<file path="src/rtl/ser_pkg.sv">
// Shared serial-link definitions used by both ends of the bit-serial data path.
package ser_pkg;

   typedef logic [1:0] ser_rx_state_t;

   localparam ser_rx_state_t StIdle  = 2'd0;
   localparam ser_rx_state_t StShift = 2'd1;
   localparam ser_rx_state_t StFlush = 2'd2;
   localparam ser_rx_state_t StDone  = 2'd3;

   localparam int unsigned SER_BYTE_BITS  = 8;
   localparam int unsigned SER_WORD_BYTES = 4;

endpackage

</file>
<file path="src/rtl/ser_deserializer_if.sv">
// Serial input plus RAM write port and frame status of the deserializer.
interface ser_deserializer_if #(
   parameter int unsigned ADDR_W = 10,
   parameter int unsigned CNT_W  = 16
) ();

   logic              bit_i;
   logic              bit_valid_i;
   logic              ram_wr_o;
   logic [ADDR_W-1:0] ram_addr_o;
   logic [31:0]       ram_data_o;
   logic              done_o;
   logic [CNT_W-1:0]  byte_cnt_o;
   logic              frame_err_o;
   logic              overrun_o;

   modport master (
      output bit_i, bit_valid_i,
      input  ram_wr_o, ram_addr_o, ram_data_o, done_o, byte_cnt_o, frame_err_o, overrun_o
   );

   modport slave (
      input  bit_i, bit_valid_i,
      output ram_wr_o, ram_addr_o, ram_data_o, done_o, byte_cnt_o, frame_err_o, overrun_o
   );

endinterface

</file>
<file path="src/rtl/ser_deserializer.sv">
// Serial-to-parallel receiver: MSB-first bytes packed four per word, written to a
// byte-addressed RAM port, with per-frame byte count and partial-byte error.
module ser_deserializer
   import ser_pkg::*;
#(
   parameter int unsigned ADDR_W = 10,
   parameter int unsigned CNT_W  = 16
) (
   input  logic            clk,
   input  logic            rst_n,
   ser_deserializer_if.slave rx
);

   localparam logic [2:0] LastBit  = 3'(SER_BYTE_BITS - 1);
   localparam logic [1:0] LastLane = 2'(SER_WORD_BYTES - 1);

   ser_rx_state_t     state_q, state_d;
   logic [2:0]        bit_cnt_q, bit_cnt_d;
   logic [6:0]        sh_q, sh_d;
   logic [1:0]        byte_idx_q, byte_idx_d;
   logic [31:0]       word_q, word_d;
   logic [ADDR_W-1:0] addr_q, addr_d;
   logic [CNT_W-1:0]  run_cnt_q, run_cnt_d;
   logic              wr_q, wr_d;
   logic [ADDR_W-1:0] ram_addr_q, ram_addr_d;
   logic [31:0]       ram_data_q, ram_data_d;
   logic              done_q, done_d;
   logic [CNT_W-1:0]  byte_cnt_q, byte_cnt_d;
   logic              frame_err_q, frame_err_d;
   logic              overrun_q, overrun_d;
   logic [7:0]        byte_next;

   always_comb begin
      state_d     = state_q;
      bit_cnt_d   = bit_cnt_q;
      sh_d        = sh_q;
      byte_idx_d  = byte_idx_q;
      word_d      = word_q;
      addr_d      = addr_q;
      run_cnt_d   = run_cnt_q;
      wr_d        = 1'b0;
      ram_addr_d  = ram_addr_q;
      ram_data_d  = ram_data_q;
      done_d      = 1'b0;
      byte_cnt_d  = byte_cnt_q;
      frame_err_d = frame_err_q;
      overrun_d   = overrun_q;
      byte_next   = {sh_q, rx.bit_i};

      case (state_q)
         StIdle: begin
            if (rx.bit_valid_i) begin
               sh_d       = {6'b0, rx.bit_i};
               bit_cnt_d  = 3'd1;
               byte_idx_d = 2'd0;
               word_d     = '0;
               addr_d     = '0;
               ram_addr_d = '0;
               run_cnt_d  = '0;
               state_d    = StShift;
            end
         end
         StShift: begin
            if (rx.bit_valid_i) begin
               sh_d      = byte_next[6:0];
               bit_cnt_d = bit_cnt_q + 3'd1;
               if (bit_cnt_q == LastBit) begin
                  word_d[byte_idx_q*SER_BYTE_BITS +: SER_BYTE_BITS] = byte_next;
                  byte_idx_d = byte_idx_q + 2'd1;
                  if (run_cnt_q != '1) run_cnt_d = run_cnt_q + CNT_W'(1);
                  if (byte_idx_q == LastLane) begin
                     wr_d       = 1'b1;
                     ram_addr_d = addr_q;
                     ram_data_d = word_d;
                     addr_d     = addr_q + ADDR_W'(4);
                     // Start the next word from zeros so a later flush pads unfilled lanes
                     word_d     = '0;
                  end
               end
            end else begin
               state_d = StFlush;
            end
         end
         StFlush: begin
            if (byte_idx_q != 2'd0) begin
               wr_d       = 1'b1;
               ram_addr_d = addr_q;
               ram_data_d = word_q;
               addr_d     = addr_q + ADDR_W'(4);
            end
            // Status is registered on entry to DONE so it lines up with done_o
            done_d      = 1'b1;
            byte_cnt_d  = run_cnt_q;
            frame_err_d = (bit_cnt_q != 3'd0);
            if (rx.bit_valid_i) overrun_d = 1'b1;
            state_d = StDone;
         end
         StDone: begin
            if (rx.bit_valid_i) overrun_d = 1'b1;
            state_d = StIdle;
         end
         default: state_d = StIdle;
      endcase
   end

   always_ff @(posedge clk or negedge rst_n) begin
      if (!rst_n) begin
         state_q     <= StIdle;
         bit_cnt_q   <= '0;
         sh_q        <= '0;
         byte_idx_q  <= '0;
         word_q      <= '0;
         addr_q      <= '0;
         run_cnt_q   <= '0;
         wr_q        <= 1'b0;
         ram_addr_q  <= '0;
         ram_data_q  <= '0;
         done_q      <= 1'b0;
         byte_cnt_q  <= '0;
         frame_err_q <= 1'b0;
         overrun_q   <= 1'b0;
      end else begin
         state_q     <= state_d;
         bit_cnt_q   <= bit_cnt_d;
         sh_q        <= sh_d;
         byte_idx_q  <= byte_idx_d;
         word_q      <= word_d;
         addr_q      <= addr_d;
         run_cnt_q   <= run_cnt_d;
         wr_q        <= wr_d;
         ram_addr_q  <= ram_addr_d;
         ram_data_q  <= ram_data_d;
         done_q      <= done_d;
         byte_cnt_q  <= byte_cnt_d;
         frame_err_q <= frame_err_d;
         overrun_q   <= overrun_d;
      end
   end

   assign rx.ram_wr_o    = wr_q;
   assign rx.ram_addr_o  = ram_addr_q;
   assign rx.ram_data_o  = ram_data_q;
   assign rx.done_o      = done_q;
   assign rx.byte_cnt_o  = byte_cnt_q;
   assign rx.frame_err_o = frame_err_q;
   assign rx.overrun_o   = overrun_q;

endmodule

</file>
<file path="src/flat_wrapper.sv">
// flat-port wrapper written by rule: the top's interface ports become plain ports
module ser_deserializer_flat import ser_pkg::*;
#(
   parameter int unsigned ADDR_W = 10,
   parameter int unsigned CNT_W  = 16
)
  (clk, rst_n, rx_bit_i, rx_bit_valid_i, rx_ram_wr_o, rx_ram_addr_o, rx_ram_data_o, rx_done_o, rx_byte_cnt_o, rx_frame_err_o, rx_overrun_o);
  ser_deserializer_if #(.ADDR_W(ADDR_W), .CNT_W(CNT_W)) rx_i ();
  input  logic clk;
  input  logic rst_n;
  input wire logic [$bits(rx_i.bit_i)-1:0] rx_bit_i;
  input wire logic [$bits(rx_i.bit_valid_i)-1:0] rx_bit_valid_i;
  output wire logic [$bits(rx_i.ram_wr_o)-1:0] rx_ram_wr_o;
  output wire logic [$bits(rx_i.ram_addr_o)-1:0] rx_ram_addr_o;
  output wire logic [$bits(rx_i.ram_data_o)-1:0] rx_ram_data_o;
  output wire logic [$bits(rx_i.done_o)-1:0] rx_done_o;
  output wire logic [$bits(rx_i.byte_cnt_o)-1:0] rx_byte_cnt_o;
  output wire logic [$bits(rx_i.frame_err_o)-1:0] rx_frame_err_o;
  output wire logic [$bits(rx_i.overrun_o)-1:0] rx_overrun_o;
  assign rx_i.bit_i = rx_bit_i;
  assign rx_i.bit_valid_i = rx_bit_valid_i;
  assign rx_ram_wr_o = rx_i.ram_wr_o;
  assign rx_ram_addr_o = rx_i.ram_addr_o;
  assign rx_ram_data_o = rx_i.ram_data_o;
  assign rx_done_o = rx_i.done_o;
  assign rx_byte_cnt_o = rx_i.byte_cnt_o;
  assign rx_frame_err_o = rx_i.frame_err_o;
  assign rx_overrun_o = rx_i.overrun_o;
  ser_deserializer #(.ADDR_W(ADDR_W), .CNT_W(CNT_W)) u_core (.clk(clk), .rst_n(rst_n), .rx(rx_i));
endmodule
</file>
<file path="config.mk">
export PLATFORM = asap7
export DESIGN_NAME = ser_deserializer_flat
export DESIGN_NICKNAME = d
export VERILOG_FILES = /design/src/rtl/ser_pkg.sv /design/src/rtl/ser_deserializer_if.sv /design/src/rtl/ser_deserializer.sv /design/src/flat_wrapper.sv
export SDC_FILE = /design/constraint.sdc
export NUM_CORES = 1
export LEC_CHECK = 0
export ABC_CLOCK_PERIOD_IN_PS = 316
export BUFFER_PORTS_ARGS = -buffer_cell BUFx2_ASAP7_75t_R
export CAP_MARGIN = 0
export CORE_MARGIN = 1
export CORE_UTILIZATION = 50
export CORNER = BC
export CTS_CLUSTER_DIAMETER = 50
export DETAILED_ROUTE_END_ITERATION = 10
export GPL_ROUTABILITY_DRIVEN = 0
export PLACE_DENSITY = 0.71
export SYNTH_ARGS = -nofsm -noshare
export SYNTH_HDL_FRONTEND = slang
export SYNTH_SLANG_ARGS = --single-unit
</file>
<file path="constraint.sdc">
# times in ps, capacitances in fF
create_clock -name clk -period 316 [get_ports clk]
set_input_delay 0 -clock clk [delete_from_list [all_inputs] [get_ports clk]]
set_output_delay 0 -clock clk [all_outputs]
set_load 0.5 [all_outputs]
</file>
==> results of run 1 <==
-- cells in the final DEF, fill, tap and decap left out, drive strengths merged --
cell type  instances
BUF              110
OR5                3
OAI21             39
OR3               18
AO22               3
AND4               1
OAI22             36
AND2               7
TIELO              2
AOI21              7
AOI22              1
NOR2              13
OA21              43
TIEHI            130
AO221             14
NAND2             42
OR2                7
INV               86
AO21              45
OA211             21
NOR3               1
AND3              15
OR4                8
DFFASRHQN        130
-- report_power, final --
| group | internal [µW] | switching, µW |
|---|---|---|
| clock network | 441 | 236 |
| registers | 760 | 209 |
| logic | 442 | 505 |
-- per-stage QoR --
step	utilization	cells	hold slack, ps
finish	0.588	882	0.908
global route	0.588	882	4.51
CTS	0.588	882	3.24
detailed placement	0.554	838	12.0
global placement	0.554	838	12.9
floorplan	-	719	-16.9
-- sequential cells by signal, summed over array words and instances, names as in the netlist, 2 cells and up --
| name | flops |
|---|---|
| u_core.rx.ram_data_o | 32 |
| u_core.word_q | 32 |
| u_core.run_cnt_q | 16 |
| u_core.rx.byte_cnt_o | 16 |
| u_core.addr_q | 8 |
| u_core.rx.ram_addr_o | 8 |
| u_core.sh_q | 7 |
| u_core.bit_cnt_q | 3 |
| u_core.byte_idx_q | 2 |
| u_core.state_q | 2 |
-- per-layer routing --
layer  global-route usage  share of wire
M4                 0.0253          0.097
M5                 0.0313          0.036
M2                  0.193           0.36
M6                      0              0
M3                  0.178           0.51
M7                      0              0
-- kinds of logic after synthesis --
group,Yosys count,share of synthesized area
AO/OA/AOI/OAI,209,0.261
buffers and inverters,133,0.0908
flip-flops,130,0.534
other,2,0.000948
AND/OR/NAND/NOR,115,0.114
-- layout make-up --
| cell class | count | area share |
|---|---|---|
| multi-input cells | 324 | 0.321 |
| repair buffers | 81 | 0.0562 |
| well taps | 100 | 0.0271 |
| clock buffers | 29 | 0.0477 |
| inverters | 84 | 0.0351 |
| flip-flops and latches | 130 | 0.458 |
| clock inverters | 2 | 0.00135 |
| tie cells | 132 | 0.0536 |
-- worst max path at each step --
stage                        startpoint                       end  slack, ps  cells after the start
finish              u_core.bit_cnt_q[0]  u_core.rx.ram_data_o[21]         45                      6
global route          u_core.state_q[1]   u_core.rx.ram_data_o[0]         38                      6
CTS                 u_core.bit_cnt_q[0]  u_core.rx.ram_data_o[20]         50                      6
detailed placement  u_core.bit_cnt_q[0]  u_core.rx.ram_data_o[21]         53                      6
global placement    u_core.bit_cnt_q[0]  u_core.rx.ram_data_o[21]         55                      6
floorplan           u_core.run_cnt_q[4]      u_core.run_cnt_q[11]        108                      7
-- worst max-delay path: stages, from the launching register on --
cell and delay (ps):
DFFASRHQNx1 62, OR3x1 32, OR4x2 47, AND2x4 39, INVx6 29, OA211x2 24, AO21x2 12
==> impl_metrics.py, run 1 <==
metrics = {
    "critical_path": {
        "path_class": "reg2reg",
        "required_ps": 362,
        "end_kind": "flop",
        "r2r_cells": 6,
        "start_kind": "flop",
        "crit_fanout": 36,
        "timing.rr.start": "u_core.bit_cnt_q[0]",
        "r2r-end": "u_core.rx.ram_data_o[21]",
        "cp.arrival_ps": 317,
        "regToRegSetupSlack_ps": 45,
    },
    "timing": {
        "slew_headroom": 0.649,
        "setup_slack_ps": 44.7,
        "period_minus_slack_ps": 271,
        "final_max_slew_viol_count": 0,
        "fin_tns_setup_ps": 0,
        "finalSetupViolations": 0,
        "layout_worst_path_cycle_share": 0.859,
        "fmax_mhz": 3690,
        "fin_skew_ps": 4.70,
        "rsz0062_at_grt": "no",
        "hold_viol": 0,
        "worstMarginPinSlew_ps": 112,
    },
    "floorplanning": {
        "die_h_um": 15.6,
        "num_rows": 50,
        "dieArea_um2": 243,
        "core_area_um2": 183,
        "die_w_um": 15.6,
        "ios": 66,
        "initial_core_util": 0.504,
    },
    "routing": {
        "wl_m4_um": 166,
        "wl_um": 1710,
        "avgRoutedWirePerCell_um": 1.94,
        "vias": 6212,
        "antenna_left": 0,
        "vias_per_cell": 7.04,
        "dr_wl_m3_um": 870,
        "drt_iter0_drc": 173,
        "first_pass_iters": 3,
        "wl_m2_um": 611,
        "drc_errors": 0,
    },
    "cells_and_area": {
        "antennaDiodeCount": 0,
        "drive_above_1_share": 0.258,
        "regArea_um2": 49.3,
        "num-nets-final": 774,
        "design_area_um2": 108,
        "fill_cells": 969,
        "area_growth_syn_to_layout_pct": 16.6,
        "multi_input_area_um2": 34.6,
    },
    "yosys": {
        "synth-main-ff-cell": "DFFASRHQNx1",
        "synth_top_area_share": 0.534,
        "synth_seq_cells": 130,
        "synthTopCellsByCount": "DFFASRHQNx1 (130), INVx1 (81), OA21x2 (43), NAND2x1 (41), OAI21x1 (39)",
        "yosysWarnings": 1,
        "syn_inst": 589,
        "synthArstFlopShare": 1.00,
        "yosysTopAreaCell": "DFFASRHQNx1",
        "syn_avg_cell_area_um2": 0.157,
        "ys_types": 34,
        "synth_area_leaders": "DFFASRHQNx1 (53%), OAI22x1 (5.7%), OAI21x1 (4.9%)",
        "synth-seq-area-share": 0.534,
        "yosysMostFrequentCell": "DFFASRHQNx1",
        "syn_area_um2": 92.3,
    },
    "clock_tree": {
        "clockRootBuffer": "BUFx4",
        "numCtsBuffers": 17,
        "clk_path_buf_depth": 2,
        "h-tree-depth": 4,
        "postCtsSetupBuffers": 0,
        "clk_latency_ps": 62,
        "post_cts_resized": 0,
        "cts_hold_buffers": 13,
        "clk_pin_slew_ps": 11,
        "cts_tree": "built",
        "numClockSinks": 130,
    },
    "place": {
        "port_buffers": 63,
        "dp_slack_ps": 52.9,
        "post-dp-hpwl_um": 1180,
        "placed_area_um2": 101,
    },
    "power": {
        "p_leak_uw": 0.0470,
        "max-vdd-ir-drop_mv": 6.22,
        "p_total_uw": 2590,
        "power_density_mw_per_mm2": 24100,
    },
    "worst_hold_path": {
        "hp-class": "in2async",
    },
    "grt": {
        "grt_max_degree": 66,
        "track_usage": 0.0869,
        "grt_pass1_vias": 5746,
        "grt_pass1_wl_um": 2790,
        "grt_overflow": 0,
    },
    "run_status": {
        "status": "completed",
    },
    "job": {
        "maxCapViolCount": 0,
    },
}
No activity file was read; power rests on OpenSTA's default activity.
==> run 2, diff against run 1 <==
--- a/config.mk
+++ b/config.mk
@@ -8,7 +8,7 @@
 export ABC_CLOCK_PERIOD_IN_PS = 316
 export BUFFER_PORTS_ARGS = -buffer_cell BUFx2_ASAP7_75t_R
 export CAP_MARGIN = 0
-export CORE_MARGIN = 1
+export CORE_MARGIN = 1.2
 export CORE_UTILIZATION = 50
 export CORNER = BC
 export CTS_CLUSTER_DIAMETER = 50
==> run 2 against run 1 <==
The run now ends with hold timing, slew limit unresolved. Cell area is essentially flat. Sequential share of layout area is essentially flat. Die area grew 5.2%. Non-clock buffer count shrank 2. Routed wire length shrank 0.99%. First-iteration DRC count grew 36%. Global-route usage shrank 0.41 points. Fmax shrank 3.4%. Clock-buffer cell count grew 1. Utilization grew 1.4 points. Sequential power is essentially flat. Largest cell class unchanged. Highest routed layer unchanged.
==> impl_metrics.py, run 2 (synthesized netlist as in run 1, its figures left out) <==
metrics = {
    "critical_path": {
        "timing.rr.start": "u_core.byte_idx_q[1]",
        "r2r_cells": 6,
        "crit_buf_inv": 1,
        "r2r-end": "u_core.rx.ram_data_o[15]",
        "critPathSlowestCell": "DFFASRHQNx1",
        "cpPeakStageDelay_ps": 60,
        "path_class": "reg2reg",
        "cp.arrival_ps": 327,
        "crit_fanout": 36,
        "cp_top_family": "simple AND/OR/NAND/NOR gates",
        "start_kind": "flop",
        "regToRegSetupSlack_ps": 35,
        "required_ps": 362,
        "path_cells": "AND2x2 -> OR3x1 -> AND2x4 -> INVx6 -> OA211x2 -> AO21x1",
        "end_kind": "flop",
    },
    "routing": {
        "drc_errors": 0,
        "first_pass_iters": 4,
        "drt_iter0_drc": 235,
        "vias": 6119,
        "antenna_left": 0,
        "wl_um": 1690,
        "vias_per_cell": 6.97,
        "avgRoutedWirePerCell_um": 1.93,
    },
    "power": {
        "p_total_uw": 2620,
        "p_leak_uw": 0.0471,
        "power_density_mw_per_mm2": 24300,
        "max-vdd-ir-drop_mv": 5.82,
    },
    "run_status": {
        "status": "finished with violations",
        "violations": "hold timing, slew limit",
    },
    "place": {
        "port_buffers": 63,
        "post-dp-hpwl_um": 1150,
        "dp.cells": 834,
    },
    "timing": {
        "hold_viol": 6,
        "hold_slack_ps": -13.3,
        "worstMarginPinSlew_ps": 450,
        "finalSetupViolations": 0,
        "layout_worst_path_cycle_share": 0.889,
        "final_max_slew_viol_count": 80,
        "fin_tns_setup_ps": 0,
        "period_minus_slack_ps": 281,
        "fmax_mhz": 3560,
        "rsz0062_at_grt": "no",
        "fin_skew_ps": 6.42,
        "slew_headroom": -0.405,
    },
    "grt": {
        "grt_max_degree": 127,
        "grt_overflow": 0,
        "track_usage": 0.0828,
        "grt_pass1_vias": 5679,
        "grt_pass1_wl_um": 2840,
    },
    "cells_and_area": {
        "drive_above_1_share": 0.256,
        "utilization": 0.603,
        "finalNonFillerCells": 878,
        "final_cell_mix": "DFFASRHQNx1 (130), TIEHIx1 (130), INVx1 (81), BUFx2 (80), OA21x2 (43)",
        "area_growth_syn_to_layout_pct": 16.6,
        "num-nets-final": 772,
        "antennaDiodeCount": 0,
    },
    "clock_tree": {
        "numCtsBuffers": 17,
        "post_cts_resized": 0,
        "clk_path_buf_depth": 2,
        "numClockSinks": 130,
        "clk_pin_slew_ps": 10,
        "h-tree-depth": 4,
        "postCtsSetupBuffers": 0,
        "cts_tree": "built",
        "cts_hold_buffers": 12,
        "clockRootBuffer": "BUFx4",
        "clk_latency_ps": 65,
    },
    "worst_hold_path": {
        "hp-class": "in2async",
    },
    "floorplanning": {
        "num_rows": 49,
        "die_h_um": 16.0,
        "initial_core_util": 0.517,
        "die_w_um": 16.0,
        "ios": 66,
        "dieArea_um2": 256,
        "core_area_um2": 179,
    },
    "job": {
        "maxCapViolCount": 0,
    },
}
[run 2: cell type report]
class                   instances  area, µm²
fillers                       892       71.0
tie cells                     132       5.77
clock inverters                 1     0.0729
clock buffers                  30       5.42
flip-flops and latches        130       49.3
inverters                      84       3.78
multi-input cells             324       34.6
well taps                      98       2.86
repair buffers                 79       5.88
[run 2: how the worst max path moves through the flow]
stage | startpoint | to | slack [ps] | cells after the start
finish | u_core.byte_idx_q[1] | u_core.rx.ram_data_o[15] | 35 | 6
global route | u_core.byte_idx_q[1] | u_core.rx.ram_data_o[15] | 27 | 6
CTS | u_core.byte_idx_q[1] | u_core.rx.ram_data_o[15] | 39 | 6
detailed placement | u_core.byte_idx_q[1] | u_core.rx.ram_data_o[15] | 42 | 6
global placement | u_core.byte_idx_q[1] | u_core.rx.ram_data_o[21] | 46 | 6
floorplan | u_core.run_cnt_q[4] | u_core.run_cnt_q[11] | 108 | 7
[run 2: per-layer routing]
layer  wire [µm]  global-route usage
M7             0                   0
M6             0                   0
M5            31              0.0194
M4           153              0.0271
M3           869               0.170
M2           639               0.188
[run 2: power by group]
| group | total, µW | internal, µW | switching [µW] |
|---|---|---|---|
| Combinational | 942 | 441 | 501 |
| Clock | 705 | 469 | 236 |
| Sequential | 971 | 762 | 210 |
[run 2: worst min-delay path: cells and delay by family]
kind	cells	cell delay, ps
buf+inv	5	64
[run 2: per-stage QoR]
stage / cell area [µm²] / worst slack, ps
floorplan: 98.0 / 108
global placement: 101 / 46.1
detailed placement: 101 / 42.0
CTS: 108 / 39.4
global route: 108 / 27.5
finish: 108 / 35.2
==> run 3, diff against run 2 <==
--- a/config.mk
+++ b/config.mk
@@ -8,13 +8,13 @@
 export ABC_CLOCK_PERIOD_IN_PS = 316
 export BUFFER_PORTS_ARGS = -buffer_cell BUFx2_ASAP7_75t_R
 export CAP_MARGIN = 0
+export CORE_ASPECT_RATIO = 0.75
 export CORE_MARGIN = 1.2
-export CORE_UTILIZATION = 50
+export CORE_UTILIZATION = 27
 export CORNER = BC
 export CTS_CLUSTER_DIAMETER = 50
 export DETAILED_ROUTE_END_ITERATION = 10
 export GPL_ROUTABILITY_DRIVEN = 0
-export PLACE_DENSITY = 0.71
 export SYNTH_ARGS = -nofsm -noshare
 export SYNTH_HDL_FRONTEND = slang
 export SYNTH_SLANG_ARGS = --single-unit
==> run 3 against run 2 <==
The flow finishes with violations (hold timing). Clock skew is 6.7 ps higher. Flip-flop and latch count unchanged. Via count increased by 0.21%. Cell area increased by 2.1%. Global-route usage shrank 2.9 points. Clock-buffer cell count shrank 8. Critical path depth did not move.
==> impl_metrics.py, run 3 (synthesized netlist as in run 1, its figures left out) <==
metrics = {
    "power": {
        "p_leak_uw": 0.0491,
        "max-vdd-ir-drop_mv": 7.54,
        "p_total_uw": 2820,
        "power_density_mw_per_mm2": 25700,
    },
    "worst_hold_path": {
        "hp-class": "in2async",
    },
    "run_status": {
        "status": "finished with violations",
        "violations": "hold timing",
    },
    "routing": {
        "wl_um": 1900,
        "antenna_left": 0,
        "avgRoutedWirePerCell_um": 2.11,
        "vias": 6132,
        "drt_iter0_drc": 140,
        "vias_per_cell": 6.82,
        "first_pass_iters": 4,
        "drc_errors": 0,
    },
    "floorplanning": {
        "core_area_um2": 333,
        "die_w_um": 23.8,
        "initial_core_util": 0.277,
        "num_rows": 58,
        "die_h_um": 18.4,
        "dieArea_um2": 437,
        "ios": 66,
    },
    "timing": {
        "worstMarginPinSlew_ps": 165,
        "layout_worst_path_cycle_share": 0.843,
        "rsz0062_at_grt": "no",
        "fin_skew_ps": 13.1,
        "finalSetupViolations": 0,
        "fmax_mhz": 3750,
        "hold_slack_ps": -3.18,
        "fin_tns_setup_ps": 0,
        "hold_viol": 15,
        "period_minus_slack_ps": 267,
        "slew_headroom": 0.484,
        "final_max_slew_viol_count": 0,
    },
    "critical_path": {
        "path_class": "reg2reg",
        "end_kind": "flop",
        "cp.arrival_ps": 313,
        "start_kind": "flop",
        "critPathSlowestCell": "DFFASRHQNx1",
        "path_cells": "NAND2x2 -> OR4x2 -> AND2x4 -> INVx6 -> OA211x2 -> AOI21x1",
        "cpPeakStageDelay_ps": 65,
        "crit_fanout": 36,
        "required_ps": 362,
    },
    "clock_tree": {
        "numCtsBuffers": 17,
        "cts_tree": "built",
        "clk_path_buf_depth": 2,
        "clk_pin_slew_ps": 12,
        "clockRootBuffer": "BUFx8",
        "clk_latency_ps": 64,
        "numClockSinks": 130,
        "h-tree-depth": 4,
        "post_cts_resized": 0,
    },
    "grt": {
        "grt_max_degree": 78,
        "track_usage": 0.0536,
        "grt_overflow": 0,
        "grt_pass1_wl_um": 3020,
        "grt_pass1_vias": 5483,
    },
    "job": {
        "maxCapViolCount": 0,
    },
    "cells_and_area": {
        "design_area_um2": 110,
        "antennaDiodeCount": 0,
        "drive_above_1_share": 0.259,
        "area_growth_syn_to_layout_pct": 19.1,
        "num-nets-final": 774,
        "final_cell_mix": "DFFASRHQNx1 (130), TIEHIx1 (130), INVx1 (81), BUFx2 (75), OA21x2 (43)",
    },
    "place": {
        "post-dp-hpwl_um": 1290,
        "placed_area_um2": 102,
        "port_buffers": 63,
    },
}
## run 3: changes by cell type in the layout (fill, tap and decap cells not counted), sizes merged
cell  delta
INV      +9
BUF      -6
## run 3: repair_timing
action                    in CTS  in global routing
setup buffers                  0                  0
hold buffers                  13                  0
hold endpoints to repair     155                  0
## run 3: final cells by class
cell class,instances,area (µm²)
Multi-Input combinational cell,324,34.6
Tap cell,116,3.38
Clock buffer,22,6.24
Fill cell,1518,223
Timing Repair Buffer,81,6.05
Inverter,84,3.78
Clock inverter,10,0.860
Sequential cell,130,49.3
Tie cell,132,5.77
## run 3: per-stage QoR
stage / hold slack [ps] / cells / utilization / setup slack, ps
after floorplan: -16.9 / 719 / - / 108
after global placement: 5.58 / 854 / 0.306 / 62.5
after detailed placement: 5.26 / 854 / 0.306 / 60.0
after CTS: 5.20 / 899 / 0.330 / 58.1
after global routing: 0.923 / 899 / 0.330 / 45.9
final: -3.18 / 899 / 0.330 / 49.5
## run 3: power by group
part | switching (µW) | internal (µW)
Sequential | 210 | 760
Clock | 312 | 585
Combinational | 511 | 442
Total | 1030 | 1790
## run 3: critical path: cells and delay by family (launching register included)
| kind | cells | cell delay, ps |
|---|---|---|
| AND/OR/NAND/NOR | 3 | 92 |
| flip-flops | 1 | 65 |
| buffers and inverters | 1 | 23 |
| AO/OA/AOI/OAI | 2 | 51 |
## run 3: final timing paths
check	startpoint	slack, ps	depth (start not counted)	to
max	u_core.state_q[1]	49	6	u_core.rx.ram_data_o[16]
min	rst_n	-3	6	u_core.rx.ram_addr_o[9]
max reg2reg	u_core.state_q[1]	49	6	u_core.rx.ram_data_o[16]
min reg2reg	u_core.addr_q[8]	38	1	u_core.rx.ram_addr_o[8]
max in group asynchronous	rst_n	213	7	u_core.rx.byte_cnt_o[10]
min in group clk	rx_bit_i	4	6	u_core.word_q[0]
## run 3: routing by layer
layer	vias up	track usage	wire length, µm
M2	3540	0.134	802
M7	-	0	0
M6	0	0	0
M4	66	0.0182	151
M5	0	0.0160	58
M1	2232	-	-
M3	294	0.0970	886
